### src/rtl/ifid_pipe_reg.sv
// IF/ID pipeline register: valid/ready handshake, flush, stored PC+step values and stall counter.
// Define IFID_PIPE_REG_SKID_EN to add a skid entry, which makes in_ready a flop output.
module ifid_pipe_reg #(
  parameter int              INS_W   = 32,
  parameter int              PC_W    = 32,
  parameter logic [INS_W-1:0] NOP_INS = '0,
  parameter int              PC_STEP = 4
) (
  input  logic             clk,
  input  logic             reset_n,
  input  logic             flush,
  input  logic             in_valid,
  output logic             in_ready,
  input  logic [INS_W-1:0] in_ins,
  input  logic [PC_W-1:0]  in_pc,
  output logic             out_valid,
  input  logic             out_ready,
  output logic [INS_W-1:0] out_ins,
  output logic [PC_W-1:0]  out_pc,
  output logic [PC_W-1:0]  out_pc4,
  output logic [PC_W-1:0]  out_pc8,
  output logic [31:0]      stall_cnt
);

  localparam logic [PC_W-1:0] STEP1 = PC_W'(PC_STEP);
  localparam logic [PC_W-1:0] STEP2 = PC_W'(2 * PC_STEP);

  logic             r_m_valid;
  logic [INS_W-1:0] r_m_ins;
  logic [PC_W-1:0]  r_m_pc;
  logic [PC_W-1:0]  r_m_pc4;
  logic [PC_W-1:0]  r_m_pc8;
  logic [31:0]      r_stall_cnt;

  logic             w_accept;
  logic             w_emit;
  logic [PC_W-1:0]  w_in_pc4;
  logic [PC_W-1:0]  w_in_pc8;

  assign w_accept = in_valid && in_ready;
  assign w_emit   = r_m_valid && out_ready;
  assign w_in_pc4 = in_pc + STEP1;
  assign w_in_pc8 = in_pc + STEP2;

`ifdef IFID_PIPE_REG_SKID_EN
  typedef enum logic [1:0] {ST_EMPTY, ST_ONE, ST_FULL} state_t;

  state_t           r_state;
  logic             r_in_ready;
  logic [INS_W-1:0] r_s_ins;
  logic [PC_W-1:0]  r_s_pc;

  assign in_ready = r_in_ready;

  // S is occupied exactly in ST_FULL, so the state doubles as s_valid.
  always_ff @(posedge clk or negedge reset_n) begin
    if (!reset_n) begin
      r_state    <= ST_EMPTY;
      r_in_ready <= 1'b1;
      r_m_valid  <= 1'b0;
      r_m_ins    <= '0;
      r_m_pc     <= '0;
      r_m_pc4    <= '0;
      r_m_pc8    <= '0;
      r_s_ins    <= '0;
      r_s_pc     <= '0;
    end else if (flush) begin
      r_state    <= ST_EMPTY;
      r_in_ready <= 1'b1;
      r_m_valid  <= 1'b0;
    end else begin
      case (r_state)
        ST_EMPTY: begin
          if (w_accept) begin
            r_m_valid <= 1'b1;
            r_m_ins   <= in_ins;
            r_m_pc    <= in_pc;
            r_m_pc4   <= w_in_pc4;
            r_m_pc8   <= w_in_pc8;
            r_state   <= ST_ONE;
          end
        end
        ST_ONE: begin
          if (w_accept && !w_emit) begin
            r_s_ins    <= in_ins;
            r_s_pc     <= in_pc;
            r_in_ready <= 1'b0;
            r_state    <= ST_FULL;
          end else if (w_accept) begin
            r_m_ins <= in_ins;
            r_m_pc  <= in_pc;
            r_m_pc4 <= w_in_pc4;
            r_m_pc8 <= w_in_pc8;
          end else if (w_emit) begin
            r_m_valid <= 1'b0;
            r_state   <= ST_EMPTY;
          end
        end
        ST_FULL: begin
          if (w_emit) begin
            r_m_ins    <= r_s_ins;
            r_m_pc     <= r_s_pc;
            r_m_pc4    <= r_s_pc + STEP1;
            r_m_pc8    <= r_s_pc + STEP2;
            r_in_ready <= 1'b1;
            r_state    <= ST_ONE;
          end
        end
        default: begin
          r_state    <= ST_EMPTY;
          r_in_ready <= 1'b1;
          r_m_valid  <= 1'b0;
        end
      endcase
    end
  end
`else
  assign in_ready = !r_m_valid || out_ready;

  always_ff @(posedge clk or negedge reset_n) begin
    if (!reset_n) begin
      r_m_valid <= 1'b0;
      r_m_ins   <= '0;
      r_m_pc    <= '0;
      r_m_pc4   <= '0;
      r_m_pc8   <= '0;
    end else if (flush) begin
      r_m_valid <= 1'b0;
    end else if (w_accept) begin
      r_m_valid <= 1'b1;
      r_m_ins   <= in_ins;
      r_m_pc    <= in_pc;
      r_m_pc4   <= w_in_pc4;
      r_m_pc8   <= w_in_pc8;
    end else if (w_emit) begin
      r_m_valid <= 1'b0;
    end
  end
`endif

  // Saturating; deliberately survives flush.
  always_ff @(posedge clk or negedge reset_n) begin
    if (!reset_n) begin
      r_stall_cnt <= '0;
    end else if (r_m_valid && !out_ready && (r_stall_cnt != 32'hFFFF_FFFF)) begin
      r_stall_cnt <= r_stall_cnt + 32'd1;
    end
  end

  assign out_valid = r_m_valid;
  assign out_ins   = r_m_valid ? r_m_ins : NOP_INS;
  assign out_pc    = r_m_pc;
  assign out_pc4   = r_m_pc4;
  assign out_pc8   = r_m_pc8;
  assign stall_cnt = r_stall_cnt;

endmodule

### config.mk
export PLATFORM = asap7
export DESIGN_NAME = ifid_pipe_reg
export DESIGN_NICKNAME = d
export VERILOG_FILES = /design/src/rtl/ifid_pipe_reg.sv
export SDC_FILE = /design/constraint.sdc
export NUM_CORES = 1
export LEC_CHECK = 0
export ABC_CLOCK_PERIOD_IN_PS = 630
export BUFFER_PORTS_ARGS = -buffer_cell BUFx4_ASAP7_75t_R
export CAP_MARGIN = 40
export CORE_ASPECT_RATIO = 0.6
export CORE_UTILIZATION = 45
export CORNER = BC
export DETAILED_ROUTE_END_ITERATION = 10
export PLACE_DENSITY = 0.79
export SLEW_MARGIN = 20
export SYNTH_ARGS = -nofsm -noshare
export SYNTH_HDL_FRONTEND = slang
export SYNTH_SLANG_ARGS = --single-unit
### constraint.sdc
# times in ps, capacitances in fF
create_clock -name clk -period 630 [get_ports clk]
set_input_delay 31.5 -clock clk [delete_from_list [all_inputs] [get_ports clk]]
set_output_delay 31.5 -clock clk [all_outputs]
set_load 0.5 [all_outputs]
==> results.tsv, run 1 <==
metric	value	unit
WL final	2900	µm
synth warn	1	
Register Area	59.1	µm²
hold crit path type	in2reg	
maximum VDD drop	3140	µV
CP Capture Type	register	
Final Instance Area	164	µm²
skew final	4.55	ps
Congestion Overflow GR	0	
Logic pwr share	24.6	%
pin count of the biggest net entering global routing	97	
compound-gate portion of the synthesized area	13.6	%
Clock Latency Late Sink	60	ps
fillers	1323	
xor and xnor fraction of the mapped netlist area	7.83	%
total via count in the routed design	9201	
Req. time, crit path	673	ps
Mapped Cells	851	
R2R Path Start	out_valid	
# DRC	0	
Seq pwr share	36.0	%
Antenna Violating Nets Remaining	0	
Longest Clk Path Bufs	2	
post-synth top area share	48.2	%
final period utilization	67.6	%
die area	345	µm²
switching power	0.334	mW
reg-to-reg endpoint	out_pc4[23]	
status	finished clean	
Ports	231	
CTS tree	done	
post-synthesis simple-gate area fraction	21.9	%
post-CTS setup buffer count	0	
Post-layout nets	1334	
gr usage total	10.4	%
core area	270	µm²
max_slew headroom	19.1	%
critical path fanouts, max	82	
leakage	90.2	nW
gpl congestion	0.577	
Port Buf Inserts	230	
max_cap viols	0	
drt first pass iters	4	
Post-CTS Resized	0	
cell taking the most area after synthesis	DFFASRHQNx1	
Vias per Instance	6.71	
htree depth	4	
Row Count	47	
most frequent cells in the layout	BUFx4, DFFASRHQNx1, TIEHIx1	
Yosys cell types	35	
final setup TNS	0	ps
Pwr Density	7190	nW/µm²
Final Hold Viols	0	
Die Y-Extent	14.8	µm
fin worst setup slack	204	ps
FF+latch count, synth	156	
CP arrival	469	ps
main combinational cell family by area after synthesis	simple AND/OR/NAND/NOR gates	
die width	23.3	µm
hold buffers post-CTS	51	
ranking of synthesized cells by area	DFFASRHQNx1, NOR2x1, OA21x2, AO21x1, INVx1	
Detailed Route Iter0 Violations	235	
Clock Tree Root	BUFx8	
Placed Area	152	µm²
min Tclk post-route	426	ps
wire per inst	2.11	µm
average cell area after synthesis	0.144	µm²
area occupied by multi-input gates	53.4	µm²
hold_sp	in_ins[0]	
Final Max Tran Viols	0	
Int Pwr	0.848	mW
Adder-Cell Fraction of Synth Area	0	%
Final setup viols	0	
CTS sink cnt	156	
Fmax achieved	2.35	GHz
Net Sw Frac	28.3	%
hold path endpoint	r_m_ins[0]	
commonest non-fill, non-tap cell in the layout	BUFx4	
clk slew on worst S/H paths	11	ps
Design Power	1.18	mW
kind of critical path	reg2reg	
Initial Util	45.4	%
clock network power share	39.4	%
Least-Margin Pin Slew	259	ps
dpl cells	1280	
R2R cell count	7	
CTS Buf Count	17	
Critical Path Start Type	register	
Antenna Cells	0	
first-pass GRT wire length	4460	µm
share of cells above drive strength 1	39.5	%
hpwl dp	2130	µm
worst reg2reg setup slack	204	ps
Mapped Area	123	µm²
vias in the first global route	8601	
pre-CTS setup slack	264	ps
unrepaired setup endpoints after global routing	false	
WHS Path Cells	3	
sequential area share after synthesis	48.2	%
Final Non-Filler Cells	1372	
Layout area overhead	34.1	%
-- worst max-delay path, cell delays in order (launching register included) --
cell and delay [ps]:
DFFASRHQNx1 38, BUFx3 41, NOR2x1 39, OR3x4 61, BUFx3 70, AO32x1 42
NAND2x1 8, OA21x2 17
-- area by class of cell --
class                   instances  area share (%)
repair buffers                296            17.8
clock buffers                  21            3.72
clock inverters                11           0.727
inverters                     130            3.47
tie cells                     156            4.15
multi-input cells             508            32.5
flip-flops and latches        156            36.0
well taps                      94            1.67
-- cell usage after synthesis --
library cell and number:
BUFx6f 4, AND5x1 4, NAND2x1 57, OA21x2 60, DFFASRHQNx1 156, INVx2 1, OR5x1 8, AO21x1 68
OAI21x1 11, BUFx3 5, AND4x1 19, NOR2x1 76, AND2x2 48, INVx1 129, XNOR2x1 7, NOR3x1 3
NAND2x2 1, OR2x2 8, OR3x2 3, AOI21x1 15, AND5x2 4, AND3x1 26, BUFx4f 2, AOI22x1 2
OR3x1 14, XNOR2x2 22, XOR2x2 27, AO22x1 1, BUFx2 45, AOI211x1 6, TIEHIx1 1, AO32x1 1
XOR2x1 3, OR4x2 1, OR4x1 13
-- worst max-delay path by stage --
stage,start,endpoint,depth (start not counted)
after floorplan,stall_cnt[7],stall_cnt[4],6
after global placement,out_valid,out_pc4[23],7
after detailed placement,out_valid,out_pc4[23],7
after CTS,out_valid,out_pc4[23],7
after global routing,out_valid,out_pc4[23],7
final,out_valid,out_pc4[23],7
-- through the flow --
stage,hold WS (ps),util [%]
after floorplan,14.6,-
after global placement,39.2,56.1
after detailed placement,40.2,56.5
after CTS,0.0840,60.6
after global routing,0.0424,60.9
final,2.09,60.9
-- registers in the layout, indices dropped and copies added (netlist names) --
register,cells
out_valid,1
r_m_ins,32
out_pc8,29
stall_cnt,32
out_pc4,30
out_pc,32
-- power by group through the flow --
| stage | combinational (mW) | sequential [mW] | clock, mW |
|---|---|---|---|
| 5_1_grt | 0.305 | 0.428 | 0.484 |
| 4_1_cts | 0.290 | 0.426 | 0.470 |
| 6_report | 0.292 | 0.425 | 0.466 |
| 3_3_place_gp | 0.279 | 0.431 | 0 |
| 3_5_place_dp | 0.282 | 0.432 | 0 |
| 2_1_floorplan | 0.156 | 0.426 | 0 |
-- routing by layer --
layer	vias up	routed length, µm	global-route usage (%)
M7	-	0	0
M1	3367	-	-
M2	4960	1090	25.9
M5	0	143	3.29
M4	161	418	4.68
M3	713	1240	17.8
M6	0	0	0
-- kinds of logic (layout without fill, tap and decap cells) --
family                 Yosys count  count (layout)
AO/OA/AOI/OAI                  164             164
XOR/XNOR                        59              59
buffers and inverters          186             458
flip-flops                     156             156
other                            1             156
AND/OR/NAND/NOR                285             285
(Power assumes the default switching activity.)
==> inputs of run 2 (changes only) <==
--- a/config.mk
+++ b/config.mk
@@ -5,14 +5,15 @@
 export SDC_FILE = /design/constraint.sdc
 export NUM_CORES = 1
 export LEC_CHECK = 0
-export ABC_CLOCK_PERIOD_IN_PS = 630
+export ABC_AREA = 1
+export ABC_CLOCK_PERIOD_IN_PS = 373
 export BUFFER_PORTS_ARGS = -buffer_cell BUFx4_ASAP7_75t_R
 export CAP_MARGIN = 40
 export CORE_ASPECT_RATIO = 0.6
 export CORE_UTILIZATION = 45
 export CORNER = BC
 export DETAILED_ROUTE_END_ITERATION = 10
-export PLACE_DENSITY = 0.79
+export PLACE_DENSITY = 0.81
 export SLEW_MARGIN = 20
 export SYNTH_ARGS = -nofsm -noshare
 export SYNTH_HDL_FRONTEND = slang
==> constraint.sdc (replaced) <==
# times in ps, capacitances in fF
create_clock -name clk -period 373 [get_ports clk]
set_input_delay 18.65 -clock clk [delete_from_list [all_inputs] [get_ports clk]]
set_output_delay 18.65 -clock clk [all_outputs]
set_load 0.5 [all_outputs]
==> run 2 against run 1 <==
Net effect: first-iteration DRC count fell by 1.3%; flip-flop and latch count did not move; sequential power rose by 65%; die area rose by 12%; worst setup slack got worse by 130 ps; cell area rose by 16%; core utilization rose by 1.5 points; clock-buffer cell count fell by 3.
==> results.tsv, run 2 <==
metric	value	unit
status	finished clean	
Clock Tree Root	BUFx8	
# DRC	0	
hold crit path type	in2reg	
Antenna Cells	0	
average cell area after synthesis	0.132	µm²
total via count in the routed design	11000	
FF+latch count, synth	156	
Longest Clk Path Bufs	2	
reg-to-reg endpoint	out_pc4[25]	
Congestion Overflow GR	0	
clk slew on worst S/H paths	12	ps
final setup TNS	0	ps
CTS sink cnt	156	
drt first pass iters	5	
Port Buf Inserts	230	
R2R Path Start	out_valid	
Ports	231	
WHS Path Cells	4	
Mapped Cells	1054	
hold path endpoint	out_pc8[21]	
Final Max Tran Viols	0	
CP arrival	346	ps
Yosys cell types	31	
commonest non-fill, non-tap cell in the layout	BUFx4	
Die Y-Extent	15.6	µm
post-CTS setup buffer count	0	
synth warn	1	
leakage	100	nW
min Tclk post-route	302	ps
share of cells above drive strength 1	34.3	%
Req. time, crit path	417	ps
CP Capture Type	register	
post-synth top area share	42.6	%
Critical Path Start Type	register	
skew final	5.50	ps
Detailed Route Iter0 Violations	232	
Mapped Area	139	µm²
WL final	3520	µm
Row Count	50	
gr usage total	11.1	%
vias in the first global route	10400	
hpwl dp	2590	µm
most frequent cells in the layout	BUFx4, NOR2x1, BUFx2	
Vias per Instance	6.48	
cell taking the most area after synthesis	DFFASRHQNx1	
max_cap viols	0	
die area	385	µm²
Fmax achieved	3.32	GHz
unrepaired setup endpoints after global routing	false	
maximum VDD drop	5790	µV
Antenna Violating Nets Remaining	0	
CTS tree	done	
Post-layout nets	1659	
first-pass GRT wire length	5440	µm
wire per inst	2.07	µm
Initial Util	45.5	%
Clock Latency Late Sink	61	ps
hold buffers post-CTS	163	
R2R cell count	8	
CTS Buf Count	17	
asr flop ratio synth	100	%
most frequent cells after synthesis	NOR2x1, INVx1, DFFASRHQNx1	
Final Hold Viols	0	
die width	24.7	µm
Layout area overhead	37.3	%
max_slew headroom	51.9	%
gpl congestion	0.582	
final period utilization	80.8	%
critical path fanouts, max	76	
Final setup viols	0	
Synth Flop Type	DFFASRHQNx1	
Pwr Density	11000	nW/µm²
worst reg2reg setup slack	71	ps
hold_sp	in_pc[21]	
sequential area share after synthesis	42.6	%
most frequent cell after synthesis	NOR2x1	
Post-CTS Resized	0	
core area	305	µm²
ranking of synthesized cells by area	DFFASRHQNx1, NOR2x1, NAND2x1, AO21x1, INVx1	
Design Power	2.09	mW
Least-Margin Pin Slew	154	ps
htree depth	4	
kind of critical path	reg2reg	
pin count of the biggest net entering global routing	94	
[run 2: cell types whose count changed after synthesis, moves of 16 or more]
cell	delta
AOI21x1	+24
AND4x1	-16
NOR2x1	+138
OAI21x1	+25
NAND2x1	+85
INVx1	+35
AND3x1	-17
OA21x2	-52
AO21x1	+26
[run 2: final cells by class]
class	count	area, µm²
clock buffer	18	5.54
clock inverter	14	2.74
fill	1416	115
inverter	167	7.38
multi-input combinational	684	68.7
sequential	156	59.1
tap	100	2.92
tie	156	6.82
timing repair buffer	408	37.5
[run 2: worst max path at each step]
stage | depth (start not counted) | startpoint | slack (ps) | to
floorplan | 9 | stall_cnt[18] | 161 | stall_cnt[27]
global placement | 7 | out_valid | 120 | out_pc4[29]
detailed placement | 8 | out_valid | 117 | out_pc4[29]
CTS | 8 | out_valid | 115 | out_pc4[25]
global route | 8 | out_valid | 70 | out_pc4[29]
finish | 8 | out_valid | 71 | out_pc4[25]
[run 2: critical path: stages, from the launching register on]
cell,delay (ps)
DFFASRHQNx1,49
NOR2x2,26
NOR2x2,19
BUFx6f,28
BUFx16f,30
AND2x2,45
NOR2x1,13
AOI21x1,9
AOI21x1,10
[run 2: cells by family after synthesis]
logic type | count (synthesis) | share of synthesized area [%]
AO/OA/AOI/OAI | 190 | 14.2
XOR/XNOR | 43 | 4.97
buffers and inverters | 213 | 7.90
flip-flops | 156 | 42.6
other | 1 | 0.0315
AND/OR/NAND/NOR | 451 | 30.3
[run 2: per-layer routing]
metal	part of all wire, %	wire [µm]	track usage, %
M7	0	0	0
M2	37	1310	26.9
M3	46	1630	21.2
M4	13	445	3.85
M5	4.0	142	2.68
M6	0	0	0
[run 2: power by group]
group          switching, mW  internal [mW]
Sequential            0.0790          0.624
Combinational          0.261          0.342
Clock                  0.327          0.458
[run 2: metrics by stage]
stage / utilization [%] / hold slack [ps] / area [µm²] / setup slack, ps / std cells
after floorplan: - / 1.75 / 146 / 161 / 1209
after global placement: 55.5 / 38.6 / 169 / 120 / 1503
after detailed placement: 55.7 / 38.6 / 170 / 117 / 1505
after CTS: 62.3 / 0.0962 / 190 / 115 / 1700
after global routing: 62.4 / 0.131 / 191 / 70.0 / 1703
final: 62.4 / 1.03 / 191 / 71.4 / 1703
==> inputs of run 3 (changes only) <==
--- a/config.mk
+++ b/config.mk
@@ -5,8 +5,8 @@
 export SDC_FILE = /design/constraint.sdc
 export NUM_CORES = 1
 export LEC_CHECK = 0
-export ABC_AREA = 1
-export ABC_CLOCK_PERIOD_IN_PS = 373
+export ABC_AREA = 0
+export ABC_CLOCK_PERIOD_IN_PS = 265
 export BUFFER_PORTS_ARGS = -buffer_cell BUFx4_ASAP7_75t_R
 export CAP_MARGIN = 40
 export CORE_ASPECT_RATIO = 0.6
==> constraint.sdc (replaced) <==
# times in ps, capacitances in fF
create_clock -name clk -period 265 [get_ports clk]
set_input_delay 13.25 -clock clk [delete_from_list [all_inputs] [get_ports clk]]
set_output_delay 13.25 -clock clk [all_outputs]
set_load 0.5 [all_outputs]
==> run 3 against run 2 <==
Net effect: sequential share of layout area is 3.3 points higher; fmax is 24% higher; total power is 39% higher; non-clock buffer count is 5 higher; worst hold slack better by 2.4 ps; routed wire length is 10% lower; clock-buffer cell count is 7 higher; flip-flop and latch count stayed put; first-iteration DRC count is 13% higher; sequential power is 44% higher; critical path depth is 2 lower.
==> results.tsv, run 3 (synthesized netlist as in run 1, its figures left out) <==
metric	value	unit
status	finished clean	
Pwr Density	16800	nW/µm²
Final Max Tran Viols	0	
most used cell, CP	OR5x1	
Fmax achieved	4.10	GHz
vias in the first global route	9389	
max_cap viols	0	
core area	270	µm²
maximum VDD drop	9280	µV
R2R cell count	6	
R2R Path Start	stall_cnt[15]	
gr usage total	11.3	%
WL M3	1400	µm
Clock Tree Root	BUFx8	
Layout area overhead	40.6	%
Final Hold Viols	0	
Final setup viols	0	
gpl congestion	0.581	
CP delay by family, top	simple AND/OR/NAND/NOR gates	
hpwl dp	2220	µm
Worst Setup EP	stall_cnt[4]	
WP buf/inv	0	
drt first pass iters	4	
Antenna Cells	0	
CTS Buf Count	17	
Vias per Instance	6.67	
Int Pwr	2.10	mW
CTS sink cnt	156	
Port Buf Inserts	230	
CP arrival	286	ps
Hold WS	3.40	ps
Highest Signal Layer	M5	
leakage	95.4	nW
kind of critical path	reg2reg	
switching power	0.797	mW
Die Y-Extent	14.8	µm
pin count of the biggest net entering global routing	46	
Post-CTS Resized	0	
Post-layout nets	1451	
htree depth	4	
final setup TNS	0	ps
die width	23.3	µm
reg-to-reg endpoint	stall_cnt[4]	
clk slew on worst S/H paths	13	ps
CTS tree	done	
Seq pwr share	34.9	%
min Tclk post-route	244	ps
critical path fanouts, max	8	
skew final	5.04	ps
share of cells above drive strength 1	44.5	%
Logic pwr share	25.9	%
WL M2	1140	µm
WL final	3160	µm
Worst path depth	6	
first-pass GRT wire length	4880	µm
Ports	231	
commonest non-fill, non-tap cell in the layout	BUFx4	
slowest stage delay, CP	51	ps
Longest Clk Path Bufs	2	
CP max-delay cell	DFFASRHQNx1	
worst reg2reg setup slack	21	ps
max_slew headroom	60.5	%
unrepaired setup endpoints after global routing	false	
hold crit path type	in2reg	
Critical Path Start Type	register	
Detailed Route Iter0 Violations	261	
CP Capture Type	register	
Antenna Violating Nets Remaining	0	
Req. time, crit path	308	ps
# DRC	0	
Net Sw Frac	27.5	%
post-CTS setup buffer count	0	
CP Launch Point	stall_cnt[15]	
hold buffers post-CTS	157	
Routed M4 length	499	µm
die area	345	µm²
wire per inst	2.12	µm
CP Cell Sequence	OR5x1 -> OR3x2 -> OR4x2 -> NAND2x2 -> OR5x1 -> XNOR2x1	
Clock Latency Late Sink	61	ps
Congestion Overflow GR	0	
clock network power share	39.2	%
total via count in the routed design	9922	
Row Count	47	
Initial Util	45.4	%
Least-Margin Pin Slew	126	ps
most frequent cells in the layout	BUFx4, BUFx2, DFFASRHQNx1, TIEHIx1, INVx1	
final period utilization	91.9	%
==> run 3: cell count changes in the layout (fill, tap and decap cells not counted), sizes merged, moves of 13 or more <==
cell | previous run | this run
AO21 | 94 | 68
OA21 | 8 | 60
XNOR2 | 7 | 29
AND4 | 3 | 19
INV | 175 | 136
AOI21 | 39 | 15
OR3 | 3 | 17
NAND2 | 146 | 58
OAI21 | 36 | 11
NOR2 | 223 | 76
AND3 | 9 | 26
OR4 | 1 | 14
NAND3 | 14 | 0
==> run 3: final cells by class <==
type,instances,area (µm²)
tap,94,2.74
clock buffer,25,6.74
multi-input combinational,508,53.4
timing repair buffer,413,37.4
inverter,130,5.70
fill,1209,97.5
tie,156,6.82
sequential,156,59.1
clock inverter,6,0.554
==> run 3: worst min path at each step <==
stage / end / slack (ps) / start / cells past startpoint
after floorplan: out_pc4[10] / -4 / reset_n / 0
after global placement: r_m_ins[9] / 34 / in_ins[9] / 2
after detailed placement: r_m_ins[5] / 34 / in_ins[5] / 2
after CTS: out_pc[25] / 0.02 / in_pc[25] / 4
after global routing: out_pc[8] / 0.1 / in_pc[8] / 4
final: out_pc[14] / 3 / in_pc[14] / 4
==> run 3: through the flow <==
stage               power [mW]  util, %  cells  area, µm²  setup WS [ps]
finish                    2.90     63.9   1488        172           21.4
global route              2.98     63.9   1488        172           14.6
CTS                       2.91     63.7   1483        172           19.7
detailed placement        1.70     56.8   1295        153           26.0
global placement          1.69     56.8   1295        153           29.5
floorplan                 1.38        -   1006        129           32.2
==> run 3: worst register-to-register path: cells and delay by family (launching register included) <==
kind	cells	stage delay [ps]
AND/OR/NAND/NOR	5	160
flip-flops	1	51
XOR/XNOR	1	16
==> run 3: power groups by stage <==
stage | Clock, mW | Sequential, mW | Combinational, mW
6_report | 1.14 | 1.01 | 0.753
5_1_grt | 1.18 | 1.02 | 0.787
4_1_cts | 1.14 | 1.01 | 0.749
3_5_place_dp | 0 | 1.02 | 0.675
3_3_place_gp | 0 | 1.02 | 0.670
2_1_floorplan | 0 | 1.01 | 0.370
==> run 3: per-layer routing <==
metal	vias to the layer above	global-route usage, %
M7	-	0
M6	0	0
M5	0	2.87
M4	153	5.15
M3	828	20.5
M2	5339	27.6
M1	3602	-
